### src/rtl/gray_ctrl_pkg.sv
// Shared types and helpers for the gray-code run controller and its counter core.
package gray_ctrl_pkg;

  typedef enum logic [1:0] {
    IDLE = 2'd0,
    RUN  = 2'd1,
    HOLD = 2'd2,
    DONE = 2'd3
  } state_t;

  localparam int WRAP_W_DEF = 4;
  localparam int WRAP_MAX   = (1 << WRAP_W_DEF) - 1;

  // Widest-case conversion; callers truncate to their own width.
  function automatic logic [31:0] bin2gray(input logic [31:0] b);
    return b ^ (b >> 1);
  endfunction

endpackage

### src/rtl/gray_core.sv
// Binary counter with registered gray-code output; advances only while En is high.
module gray_core
  import gray_ctrl_pkg::*;
#(
  parameter int WIDTH = 3
) (
  input  logic             Clk,
  input  logic             Reset,
  input  logic             En,
  output logic [WIDTH-1:0] GrayOut,
  output logic             WrapPulse
);

  logic [WIDTH-1:0] b;
  logic [WIDTH-1:0] b_inc;

  assign b_inc     = b + WIDTH'(1);
  assign WrapPulse = En & (b == '1);

  // Gray is registered from the incremented value so it changes on the same edge as b.
  always_ff @(posedge Clk) begin
    if (Reset) begin
      b       <= '0;
      GrayOut <= '0;
    end else if (En) begin
      b       <= b_inc;
      GrayOut <= WIDTH'(bin2gray(32'(b_inc)));
    end
  end

endmodule

### src/rtl/gray_run_ctrl.sv
// Run controller: sequences the gray core's enable for a requested number of advances,
// with pause/abort, saturating wrap count, sticky overflow and a one-cycle Done pulse.
module gray_run_ctrl
  import gray_ctrl_pkg::*;
#(
  parameter int WIDTH  = 3,
  parameter int CNT_W  = 8,
  parameter int WRAP_W = WRAP_W_DEF
) (
  input  logic              Clk,
  input  logic              Reset,
  input  logic              Start,
  input  logic [CNT_W-1:0]  Steps,
  input  logic              Pause,
  input  logic              Abort,
  output logic              Busy,
  output logic              Done,
  output logic [WIDTH-1:0]  GrayOut,
  output logic [WRAP_W-1:0] WrapCnt,
  output logic              Overflow,
  output state_t            dbg_state
);

  // Handshake: Start is a single-cycle request accepted only in IDLE; no ready is returned,
  // Busy is the acknowledgement (high from the edge after acceptance until the run ends).

  state_t           state_q, state_d;
  logic [CNT_W-1:0] remaining;
  logic             en, load, clr;
  logic             wrap_pulse;

  gray_core #(.WIDTH(WIDTH)) u_core (
    .Clk      (Clk),
    .Reset    (Reset),
    .En       (en),
    .GrayOut  (GrayOut),
    .WrapPulse(wrap_pulse)
  );

  always_comb begin
    state_d = state_q;
    en      = 1'b0;
    load    = 1'b0;
    clr     = 1'b0;
    case (state_q)
      IDLE: begin
        if (Start) begin
          clr = 1'b1;
          if (Steps != '0) begin
            load    = 1'b1;
            state_d = RUN;
          end else begin
            state_d = DONE;
          end
        end
      end
      RUN: begin
        // Abort outranks Pause; neither advances the counter in this cycle.
        if (Abort) begin
          state_d = IDLE;
        end else if (Pause) begin
          state_d = HOLD;
        end else begin
          en = 1'b1;
          if (remaining == CNT_W'(1)) state_d = DONE;
        end
      end
      HOLD: begin
        if (Abort)       state_d = IDLE;
        else if (!Pause) state_d = RUN;
      end
      DONE:    state_d = IDLE;
      default: state_d = IDLE;
    endcase
  end

  always_ff @(posedge Clk) begin
    if (Reset) begin
      state_q   <= IDLE;
      remaining <= '0;
      WrapCnt   <= '0;
      Overflow  <= 1'b0;
    end else begin
      state_q <= state_d;
      if (load)    remaining <= Steps;
      else if (en) remaining <= remaining - CNT_W'(1);
      if (clr) begin
        WrapCnt  <= '0;
        Overflow <= 1'b0;
      end else if (wrap_pulse) begin
        if (WrapCnt != '1) WrapCnt <= WrapCnt + WRAP_W'(1);
        Overflow <= 1'b1;
      end
    end
  end

  assign Busy      = (state_q == RUN) || (state_q == HOLD);
  assign Done      = (state_q == DONE);
  assign dbg_state = state_q;

endmodule

### config.mk
export PLATFORM = ihp-sg13g2
export DESIGN_NAME = gray_run_ctrl
export DESIGN_NICKNAME = d
export VERILOG_FILES = /design/src/rtl/gray_ctrl_pkg.sv /design/src/rtl/gray_core.sv /design/src/rtl/gray_run_ctrl.sv
export SDC_FILE = /design/constraint.sdc
export NUM_CORES = 1
export LEC_CHECK = 0
export BUFFER_PORTS_ARGS = -buffer_cell sg13g2_buf_1
export CAP_MARGIN = 40
export CORE_ASPECT_RATIO = 1.25
export CORE_UTILIZATION = 40
export DETAILED_ROUTE_END_ITERATION = 6
export SETUP_SLACK_MARGIN = 0.3
export SLEW_MARGIN = 0
export SYNTH_ARGS = -nofsm -noshare
export SYNTH_HDL_FRONTEND = slang
export SYNTH_SLANG_ARGS = --single-unit
### constraint.sdc
create_clock -name Clk -period 1.7 [get_ports Clk]
set_clock_uncertainty 0.2 [all_clocks]
set_input_delay 0.425 -clock Clk [delete_from_list [all_inputs] [get_ports Clk]]
set_output_delay 0.425 -clock Clk [all_outputs]
set_load 0.05 [all_outputs]
## Word-level counts from Yosys, hierarchy flattened

Index checks and enable logic that the tools add are counted.

| word-level totals | value |
|---|---|
| bits in registers | 21 |
| bits in latches | 0 |
| bits in writable memories | 0 |
| bits in read-only memories | 0 |
| bits of input ports | 13 |
| logic and storage cells | 45 |
| memories | 0 |

| cells by class | value |
|---|---|
| $add $sub $neg | 3 |
| multiply operators | 0 |
| div/mod/pow operators | 0 |
| magnitude comparators | 0 |
| eq/ne operators | 9 |
| shift-type cells | 0 |
| multiplexer cells | 18 |
| bitwise operators | 2 |
| reductions and logical operators | 7 |

Operators by type and width:

| cell | number |
|---|---|
| $mux W8 | 2 |
| $mux W2 | 7 |
| $eq A8 B1 Y1 const B | 1 |
| $mux W1 | 8 |
| $ne A4 B4 Y1 const B | 2 |
| $pmux W2 S4 | 1 |
| $reduce_bool A8 Y1 | 1 |
| $sub A8 B1 Y8 const B | 1 |
| $add A4 B1 Y4 const B | 1 |
| $eq A2 B2 Y1 const B | 2 |
| $add A3 B1 Y3 const B | 1 |
| $eq A3 B3 Y1 const B | 1 |
| $ne A3 B3 Y1 const B | 1 |
| $reduce_and A3 Y1 | 1 |
| $xor A3 B2 Y3 | 1 |
| $eq A2 B1 Y1 const B | 1 |
| $logic_not A2 Y1 | 1 |
| $ne A2 B2 Y1 const B | 1 |
| $reduce_and A2 Y1 | 1 |
| $reduce_bool A2 Y1 | 1 |
| $reduce_or A2 Y1 | 1 |
| $and A1 B1 Y1 | 1 |
| $logic_or A1 B1 Y1 | 1 |

## Depth between registers and ports, before layout

Gate-level depths: netlist of run 1.

| logic depth | value |
|---|---|
| depth in word-level cells | 5 |
| mapped depth | 6 |
| depth with buffers taken out | 5 |

## Modules after synthesis

A second synthesis of run 1 with hierarchy kept.

| unflattened totals | value |
|---|---|
| cells, all modules | 141 |
| area, all modules | 2215.3 um2 |

By module, submodules not included:

| module | instances | cells an instance | area each (um2) | sequential area each (um2) |
|---|---|---|---|---|
| gray_run_ctrl | 1 | 116 | 1785.3 | 734.8 |
| gray_core | 1 | 25 | 430.0 | 244.9 |

## Worst setup path after synthesis of run 1

No wires, ideal clock.

| timing | value |
|---|---|
| path kind | register to register |
| start | register state_q[0] (netlist: dbg_state[0]) |
| end | register state_q[1] (netlist: dbg_state[1]) |
| arrival | 1.184 ns |
| required time | 1.384 ns |
| path slack | 0.200 ns |
| stages on the path, launching flop included | 5 |
| buffers on the path | 0 |
| period minus slack after synthesis | 1.500 ns |
| path through | dfrbpq_1 xor2_1 a22oi_1 nor3_1 or2_1 |

| between the ends | value |
|---|---|
| word-level cells in the longest chain between the ends | 3 |

RTL lines:

| what | RTL line | source |
|---|---|---|
| start, declared | gray_run_ctrl.sv:27 | `state_t state_q, state_d;` |
| start signal, assigned | gray_run_ctrl.sv:84 | `state_q <= state_d;` |
| $eq A2 B1 Y1 (tied with other cells) | gray_run_ctrl.sv:45 | `case (state_q)` |
| $ne A4 B4 Y1 (no source line) (tied with other cells) | n/a |  |
| $reduce_and A3 Y1 (no source line) | n/a |  |

Several ways; a longest one is shown, not always the timed one.
A chain may end at the register's enable or synchronous reset.

## Final worst setup path of run 1

| timing | value |
|---|---|
| start | input port Pause |
| end | register remaining[3] |

| between the ends | value |
|---|---|
| word-level cells in the longest chain between the ends | 4 |

RTL lines:

| what | RTL line | source |
|---|---|---|
| start, declared | gray_run_ctrl.sv:14 | `input logic Pause,` |
| $mux W1 | gray_run_ctrl.sv:61 | `end else if (Pause) begin` |
| $mux W1 | gray_run_ctrl.sv:59 | `if (Abort) begin` |
| $mux W1 | gray_run_ctrl.sv:45 |  |
| $reduce_bool A2 Y1 (no source line) | n/a |  |
| end signal, assigned | gray_run_ctrl.sv:85 | `if (load) remaining <= Steps;` |
| end signal, assigned | gray_run_ctrl.sv:86 | `else if (en) remaining <= remaining - CNT_W'(1);` |
| end, declared | gray_run_ctrl.sv:28 | `logic [CNT_W-1:0] remaining;` |

Every way passes these cells.

==> results.yml, run 1 <==
run_status:
  status: "complete, no violations"
critical_path:
  startpoint_type: "input port"
  path_class: "in2reg"
  crit_fanout: 6
  critical-path-max-stage-delay_ns: 0.19
  end_kind: "flip-flop"
  cpMaxStageDelayCell: "a221oi_1"
  worst-endpoint-required_ns: 1.54
  crit_top_cell: "a221oi_1"
  cp.arrival_ns: 1.18
  cp_cell_sequence: "buf_1 -> nor2_2 -> and2_2 -> buf_2 -> a221oi_1 -> a221oi_1"
  ff2ff_setup_slack_ns: 0.42
drt:
  drt_iter0_markers: 44
  wirelength_um: 3770
  routedWlPerCell_um: 20.7
  avgViaCountPerCell: 5.58
  vias: 1015
  drcViolationCount: 0
  dr.pass1.iters: 4
  antenna_left: 0
  highest-signal-layer: "Metal4"
  metal2_length_um: 2050
  metal3WireLength_um: 1640
  wl_metal4_um: 76
global_routing:
  grt_max_degree: 9
  grt_pass1_vias: 1035
  track_usage: 0.0515
  antenna_found_initial: 0
  grt_pass1_wl_um: 6150
  overflow: 0
yosys:
  synth_comb_area_leader: "simple AND/OR/NAND/NOR gates"
  synth.avg_cell_area_um2: 15.8
  synthMuxAreaShare: 0
  synth_compound_area_frac: 0.144
  synth_area_um2: 2020
  synth.ff_latch_count: 20
  synthSimpleGateAreaFrac: 0.280
  yosysSeqAreaShare: 0.484
  syn-instance-count: 128
  yosys.area_share.xor_xnor: 0.0502
  ys_warn_count: 1
  ys_types: 26
power:
  p_int_mw: 0.821
  sw_frac_of_total: 0.178
  vdd_ir_drop_max_v: 0.00284
  p_leak_nw: 149
  p_sw_mw: 0.177
  combPwrFrac: 0.103
  p_per_area_nw_per_um2: 399
  clockPowerShare: 0.223
  p_seq_frac: 0.673
sta:
  rsz0062_at_grt: "true"
  finalCritPeriodShare: 0.791
  setup_viol: 0
  hold_viol: 0
  fin_crit_ns: 1.34
  maxSlewViolCount: 0
  max_slew_margin: 0.899
  drv_fanout: 0
  fmax_mhz: 744
  tightest_slew_ns: 0.253
  setup_tns_ns: 0
die:
  core-area_um2: 4790
  die_area_um2: 11300
  nWellTaps: 0
  num_io_pins: 25
  die_h_um: 115
  start_util: 0.423
  rows: 20
  die_w_um: 98.6
final_layout:
  nets: 195
  syn_to_final_growth_pct: 23.5
  final-seq-area_um2: 983
  drive_gt1_frac: 0.104
  final_area_um2: 2500
  diodes: 0
  fillers: 292
  multi_input_area_um2: 985
cts:
  insertion_delay_ns: 0.19
  cts_hold_buffers: 0
  cts-root-buf: "buf_4"
  clock-sinks: 20
  numCtsBuffers: 5
  clock_path_buffers: 2
  cts_tree: "done"
  htreeDepth: 2
  clk_pin_slew_ns: 0.04
place:
  hpwl_um: 2980
  place_area_um2: 2360
  place_congestion: 0.503
  port_buffers: 24
min_path:
  hold_path.class: "reg2reg"
run:
  maxCapViolCount: 0
## cell usage after synthesis
cell type  instances  area share
nand2_1           10       0.036
and2_1             5       0.022
buf_1              3       0.011
nor2_1            13       0.047
nor2_2             1      0.0054
a21o_1             1      0.0063
inv_1              5       0.013
a22oi_1            4       0.021
nor2b_1            3       0.013
nand2b_1           3       0.013
a21oi_1           14       0.063
dfrbpq_1          20        0.48
or2_1              2      0.0090
nand3_1            6       0.027
nand3b_1           1      0.0063
nand2b_2           1      0.0072
nor4_1             7       0.038
xnor2_1            3       0.022
xor2_1             4       0.029
tiehi              1      0.0036
nor4_2             2       0.022
o21ai_1            4       0.018
nor3_1             5       0.022
buf_2              3       0.013
or3_1              2       0.013
a221oi_1           5       0.036
## power by group through the flow
stage | clock network [mW] | logic, mW | registers [mW]
4_1_cts | 0.232 | 0.0951 | 0.673
5_1_grt | 0.253 | 0.116 | 0.673
6_report | 0.223 | 0.103 | 0.672
3_5_place_dp | 0 | 0.0938 | 0.680
3_3_place_gp | 0 | 0.0931 | 0.680
2_1_floorplan | 0 | 0.0629 | 0.682
## worst paths after layout
check	to	cells past startpoint	from
hold / removal	u_core.GrayOut[0]	2	u_core.GrayOut[0]
setup reg to reg	remaining[3]	5	dbg_state[1]
setup / recovery	remaining[3]	6	Pause
hold reg to reg	u_core.GrayOut[0]	2	u_core.GrayOut[0]
## cell type report
class | count | share of cell area
multi-input combinational | 96 | 0.394
sequential | 20 | 0.393
timing repair buffer | 34 | 0.109
tie | 20 | 0.0581
clock buffer | 7 | 0.0348
inverter | 5 | 0.0109
## critical path, delay by kind of cell
kind / cells / cell delay [ns]
buffers and inverters: 2 / 0.22
AND/OR/NAND/NOR: 2 / 0.26
AO/OA/AOI/OAI: 2 / 0.28
## through the flow
stage,worst slack (ns),power (mW),instances,util,hold slack [ns]
6_report,0.356,0.998,182,0.522,0.112
5_1_grt,0.287,1.04,182,0.522,0.133
4_1_cts,0.322,1.00,180,0.512,0.116
3_5_place_dp,0.0664,0.774,173,0.492,0.101
3_3_place_gp,0.101,0.773,173,0.492,0.0955
2_1_floorplan,0.344,0.745,147,-,0.106
## cell families after synthesis
| kind of cell | after synthesis |
|---|---|
| AOI/OAI and AO/OA | 28 |
| xor gates and xnor gates | 7 |
| buffers and inverters | 11 |
| DFF | 20 |
| other | 1 |
| and+or+nand+nor | 61 |
## timing repair
action / CTS / global route
setup buffers: 0 / 2
endpoints found under the setup margin: 2 / 8
pin swaps: 0 / 1
resized for setup: 2 / 6
## sequential cells by signal, indices dropped and copies added, names as in the netlist
register,cells
Overflow,1
WrapCnt,4
remaining,8
u_core.b,3
u_core.GrayOut,2
dbg_state,2
## placed cells by master (no fill, tap or decap), drive strengths merged
master and n:
buf 41, a221oi 5, or2 2, a21o 1
nor2 14, or3 2, o21ai 4, dfrbpq 20
nand3b 1, a21oi 14, nand2b 4, nor3 5
nand3 6, a22oi 4, nand2 10, inv 5
and2 5, xor2 4, nor4 9, xnor2 3
nor2b 3, tiehi 20
## per-layer routing
| metal | up-vias | GRT usage |
|---|---|---|
| Metal1 | 556 | - |
| Metal2 | 438 | 0.133 |
| Metal3 | 21 | 0.0795 |
| Metal4 | 0 | 0 |
| Metal5 | - | 0 |
No activity file was read; power rests on OpenSTA's default activity.
==> run 2, diff against run 1 <==
- clock period: 1.7 -> 1.3 ns (I/O delays scaled with it)
==> results.yml, run 2 (synthesized netlist as in run 1, its figures left out) <==
final_layout:
  diodes: 0
  final_area_um2: 3410
  largest_register_ffs: 8
  drive_gt1_frac: 0.319
  multi_input_area_um2: 1110
  top_register: "remaining"
  final-seq-area_um2: 1000
  nets: 250
  fillers: 220
  reg.largest.list: "remaining (8), WrapCnt (4), u_core.b (3)"
  syn_to_final_growth_pct: 68.5
  layout_commonest_cell: "buf_1"
  final_util: 0.713
  final_cell_mix: "buf_1, tiehi, buf_8"
die:
  nWellTaps: 0
  num_io_pins: 25
  die_w_um: 98.6
  die_area_um2: 11300
  rows: 20
  core-area_um2: 4790
  die_h_um: 115
  start_util: 0.423
global_routing:
  track_usage: 0.0614
  overflow: 0
  antenna_found_initial: 0
  grt_pass1_wl_um: 7540
  grt_pass1_vias: 1257
  grt_max_degree: 9
cts:
  cts_tree: "done"
  numCtsBuffers: 5
  cts-root-buf: "buf_4"
  htreeDepth: 2
  insertion_delay_ns: 0.19
  clk_pin_slew_ns: 0.04
  clock_path_buffers: 2
  clock-sinks: 20
run_status:
  status: "complete, no violations"
sta:
  finalCritPeriodShare: 0.989
  rsz0062_at_grt: "true"
  hold_viol: 0
  setup_viol: 0
  fmax_mhz: 778
  hold_ws_ns: 0.166
  fin_crit_ns: 1.29
  drv_fanout: 0
  max_slew_margin: 0.931
  maxSlewViolCount: 0
  setup_tns_ns: 0
  tightest_slew_ns: 0.172
place:
  place_area_um2: 2510
  port_buffers: 24
  place_congestion: 0.478
  hpwl_um: 3220
critical_path:
  critical-path-max-stage-delay_ns: 0.20
  worst-endpoint-required_ns: 0.77
  cp.arrival_ns: 0.76
  end_kind: "output pin"
  cp_top_family: "buffers and inverters"
  path_class: "reg2out"
  startpoint_type: "flip-flop"
  crit_fanout: 4
  cpMaxStageDelayCell: "dfrbpq_2"
  cp.buffers_inverters: 2
  cp_cell_sequence: "buf_1 -> xor2_1 -> buf_8"
drt:
  drcViolationCount: 0
  wirelength_um: 4890
  routedWlPerCell_um: 20.5
  metal3WireLength_um: 1790
  metal2_length_um: 2900
  vias: 1264
  antenna_left: 0
  wl_metal4_um: 196
  drt_iter0_markers: 65
  dr.pass1.iters: 4
  avgViaCountPerCell: 5.31
power:
  p_int_mw: 1.13
  clockPowerShare: 0.220
  sw_frac_of_total: 0.190
  p_per_area_nw_per_um2: 409
  p_leak_nw: 116
  p_seq_frac: 0.634
  combPwrFrac: 0.146
  p_sw_mw: 0.265
  vdd_ir_drop_max_v: 0.00822
min_path:
  hold_path.class: "in2reg"
run:
  maxCapViolCount: 0
==> run 2: cell types whose count changed in the layout (fill, tap and decap cells not counted), moves of 6 or more <==
cell	before	now
nor4_2	3	9
buf_8	1	18
dfrbpq_1	18	7
buf_1	33	61
nor4_1	6	0
buf_2	1	11
dfrbpq_2	2	13
==> run 2: what timing repair did <==
item / in CTS / in global routing
gates cloned: 0 / 0
setup buffers: 29 / 9
hold buffers: 0 / 0
resized for setup: 71 / 22
pin swaps: 18 / 8
endpoints found under the setup margin: 31 / 32
==> run 2: tightest hold or removal path, cell delays in order <==
cell and delay (ns):
buf_1 0.07, o21ai_1 0.10, a21oi_1 0.03
==> run 2: final cells by class <==
type	instances	area share
Multi-Input combinational cell	96	0.324
Inverter	5	0.00797
Tie cell	20	0.0425
Clock buffer	8	0.0276
Sequential cell	20	0.294
Timing Repair Buffer	89	0.304
==> run 2: metal layers <==
layer,global-route usage,vias up,share of wire
Metal1,-,670,-
Metal4,0.00356,0,0.040
Metal3,0.0865,32,0.37
Metal5,0,-,0
Metal2,0.167,562,0.59
==> run 2: path summary, 6_finish.rpt <==
check / to / startpoint / cells past startpoint / slack, ns
max: Busy / dbg_state[1] / 3 / 0.01
min: remaining[7] / Steps[7] / 3 / 0.17
max reg2reg: remaining[5] / dbg_state[1] / 7 / 0.04
min reg2reg: remaining[2] / remaining[2] / 2 / 0.17
==> run 2: through the flow <==
stage	setup WS, ns	cells	power, mW
5_1_grt	-0.0568	238	1.45
3_5_place_dp	-0.138	192	1.03
2_1_floorplan	-0.0557	147	0.979
4_1_cts	0.0609	229	1.38
3_3_place_gp	-0.136	192	1.02
6_report	0.0141	238	1.39
==> run 2: power groups by stage <==
| stage | registers (mW) | logic (mW) | clock network, mW |
|---|---|---|---|
| after floorplan | 0.892 | 0.0869 | 0 |
| after global placement | 0.889 | 0.135 | 0 |
| after detailed placement | 0.890 | 0.138 | 0 |
| after CTS | 0.883 | 0.180 | 0.317 |
| after global routing | 0.885 | 0.222 | 0.345 |
| final | 0.884 | 0.203 | 0.307 |
==> run 3, diff against run 2 <==
- CORE_ASPECT_RATIO: 1.25 -> unset
- CORE_UTILIZATION: 40 -> 52
- CTS_CLUSTER_DIAMETER: unset -> 80
- PLACE_DENSITY: unset -> 0.77
==> results.yml, run 3 (synthesized netlist as in run 1, its figures left out) <==
power:
  p_per_area_nw_per_um2: 405
  p_leak_nw: 57.6
  vdd_ir_drop_max_v: 0.0107
  power_mw: 1.37
cts:
  insertion_delay_ns: 0.20
  clock-sinks: 20
  htreeDepth: 2
  cts-root-buf: "buf_2"
  cts_hold_buffers: 0
  clock_path_buffers: 2
  clk_pin_slew_ns: 0.07
  cts_tree: "done"
  numCtsBuffers: 5
final_layout:
  reg.largest.list: "remaining (8), WrapCnt (4), u_core.b (3)"
  top_register: "remaining"
  final_area_um2: 3390
  syn_to_final_growth_pct: 67.4
  nets: 252
  stdcell_count: 240
  drive_gt1_frac: 0.313
  final_cell_mix: "buf_1, tiehi, buf_8"
  layout_commonest_cell: "buf_1"
  diodes: 0
  largest_register_ffs: 8
critical_path:
  end_kind: "flip-flop"
  ff2ff_setup_slack_ns: -0.08
  cpMaxStageDelayCell: "dfrbpq_2"
  path_class: "reg2reg"
  cp_top_family: "simple AND/OR/NAND/NOR gates"
  cp.buffers_inverters: 1
  crit_top_cell: "nor4_2"
  critical-path-max-stage-delay_ns: 0.25
  crit_fanout: 5
  worst-endpoint-required_ns: 1.16
  startpoint_type: "flip-flop"
  cp_cell_sequence: "buf_2 -> nand2b_2 -> nor4_2 -> nand3_1 -> and2_1 -> nor4_2"
  cp.arrival_ns: 1.24
run_status:
  status: "finished, violations left"
  violations: "setup timing"
place:
  port_buffers: 24
  placed_cells: 197
  place_area_um2: 2540
  place_ws_ns: -0.123
  place_congestion: 0.478
  hpwl_um: 3500
global_routing:
  grt_pass1_wl_um: 7960
  overflow: 0
  grt_pass1_vias: 1237
  track_usage: 0.0778
  grt_max_degree: 9
  antenna_found_initial: 0
drt:
  avgViaCountPerCell: 6.43
  antenna_left: 0
  drt_iter0_markers: 188
  routedWlPerCell_um: 29.6
  wl_metal4_um: 1060
  metal2_length_um: 3520
  vias: 1542
  dr.pass1.iters: 4
  drcViolationCount: 0
  highest-signal-layer: "Metal5"
  wirelength_um: 7110
  metal3WireLength_um: 2500
die:
  rows: 16
  start_util: 0.541
  num_io_pins: 25
  die_w_um: 97.4
  core-area_um2: 3740
  nWellTaps: 0
  die_area_um2: 9490
  die_h_um: 97.4
sta:
  setup_slack_ns: -0.0843
  tightest_slew_ns: 0.238
  setup_viol: 7
  rsz0062_at_grt: "true"
  hold_viol: 0
  max_slew_margin: 0.905
  setup_tns_ns: -0.288
  drv_fanout: 0
  fmax_mhz: 722
  finalCritPeriodShare: 1.06
  maxSlewViolCount: 0
  fin_crit_ns: 1.38
min_path:
  hold_path.class: "reg2reg"
run:
  maxCapViolCount: 0
## run 3: worst paths after layout
| check | from | end | depth (start not counted) |
|---|---|---|---|
| max | dbg_state[0] | WrapCnt[2] | 6 |
| min | u_core.GrayOut[0] | u_core.GrayOut[0] | 2 |
| max reg2reg | dbg_state[0] | WrapCnt[2] | 6 |
| min reg2reg | u_core.GrayOut[0] | u_core.GrayOut[0] | 2 |
## run 3: area by class of cell
class                           instances  area, um^2
Multi-Input combinational cell         96        1110
Inverter                                5        27.2
Sequential cell                        20        1000
Timing Repair Buffer                   91        1030
Fill cell                             109         356
Tie cell                               20         145
Clock buffer                            8        67.1
## run 3: tightest hold or removal path, stage by stage, from the launching register on
cell	delay [ns]
dfrbpq_2	0.21
a21oi_2	0.07
nor2_2	0.03
## run 3: repair_timing
action / CTS / global route
resized for setup: 53 / 37
setup buffers: 13 / 22
pin swaps: 8 / 22
endpoints found under the setup margin: 31 / 32
## run 3: power by group
group          total [mW]  internal (mW)  switching, mW
clock network       0.257          0.103          0.154
registers           0.880          0.859         0.0215
logic               0.235          0.107          0.128
total                1.37           1.07          0.303
## run 3: metal layers
| metal | global-route usage | up-vias |
|---|---|---|
| Metal2 | 0.221 | 736 |
| Metal1 | - | 670 |
| Metal3 | 0.103 | 132 |
| Metal4 | 0.00371 | 4 |
| Metal5 | 0 | - |
## run 3: metrics by stage
stage | utilization | hold slack, ns
floorplan | - | 0.106
global placement | 0.679 | 0.0828
detailed placement | 0.679 | 0.0943
CTS | 0.785 | 0.133
global route | 0.905 | 0.147
finish | 0.905 | 0.133
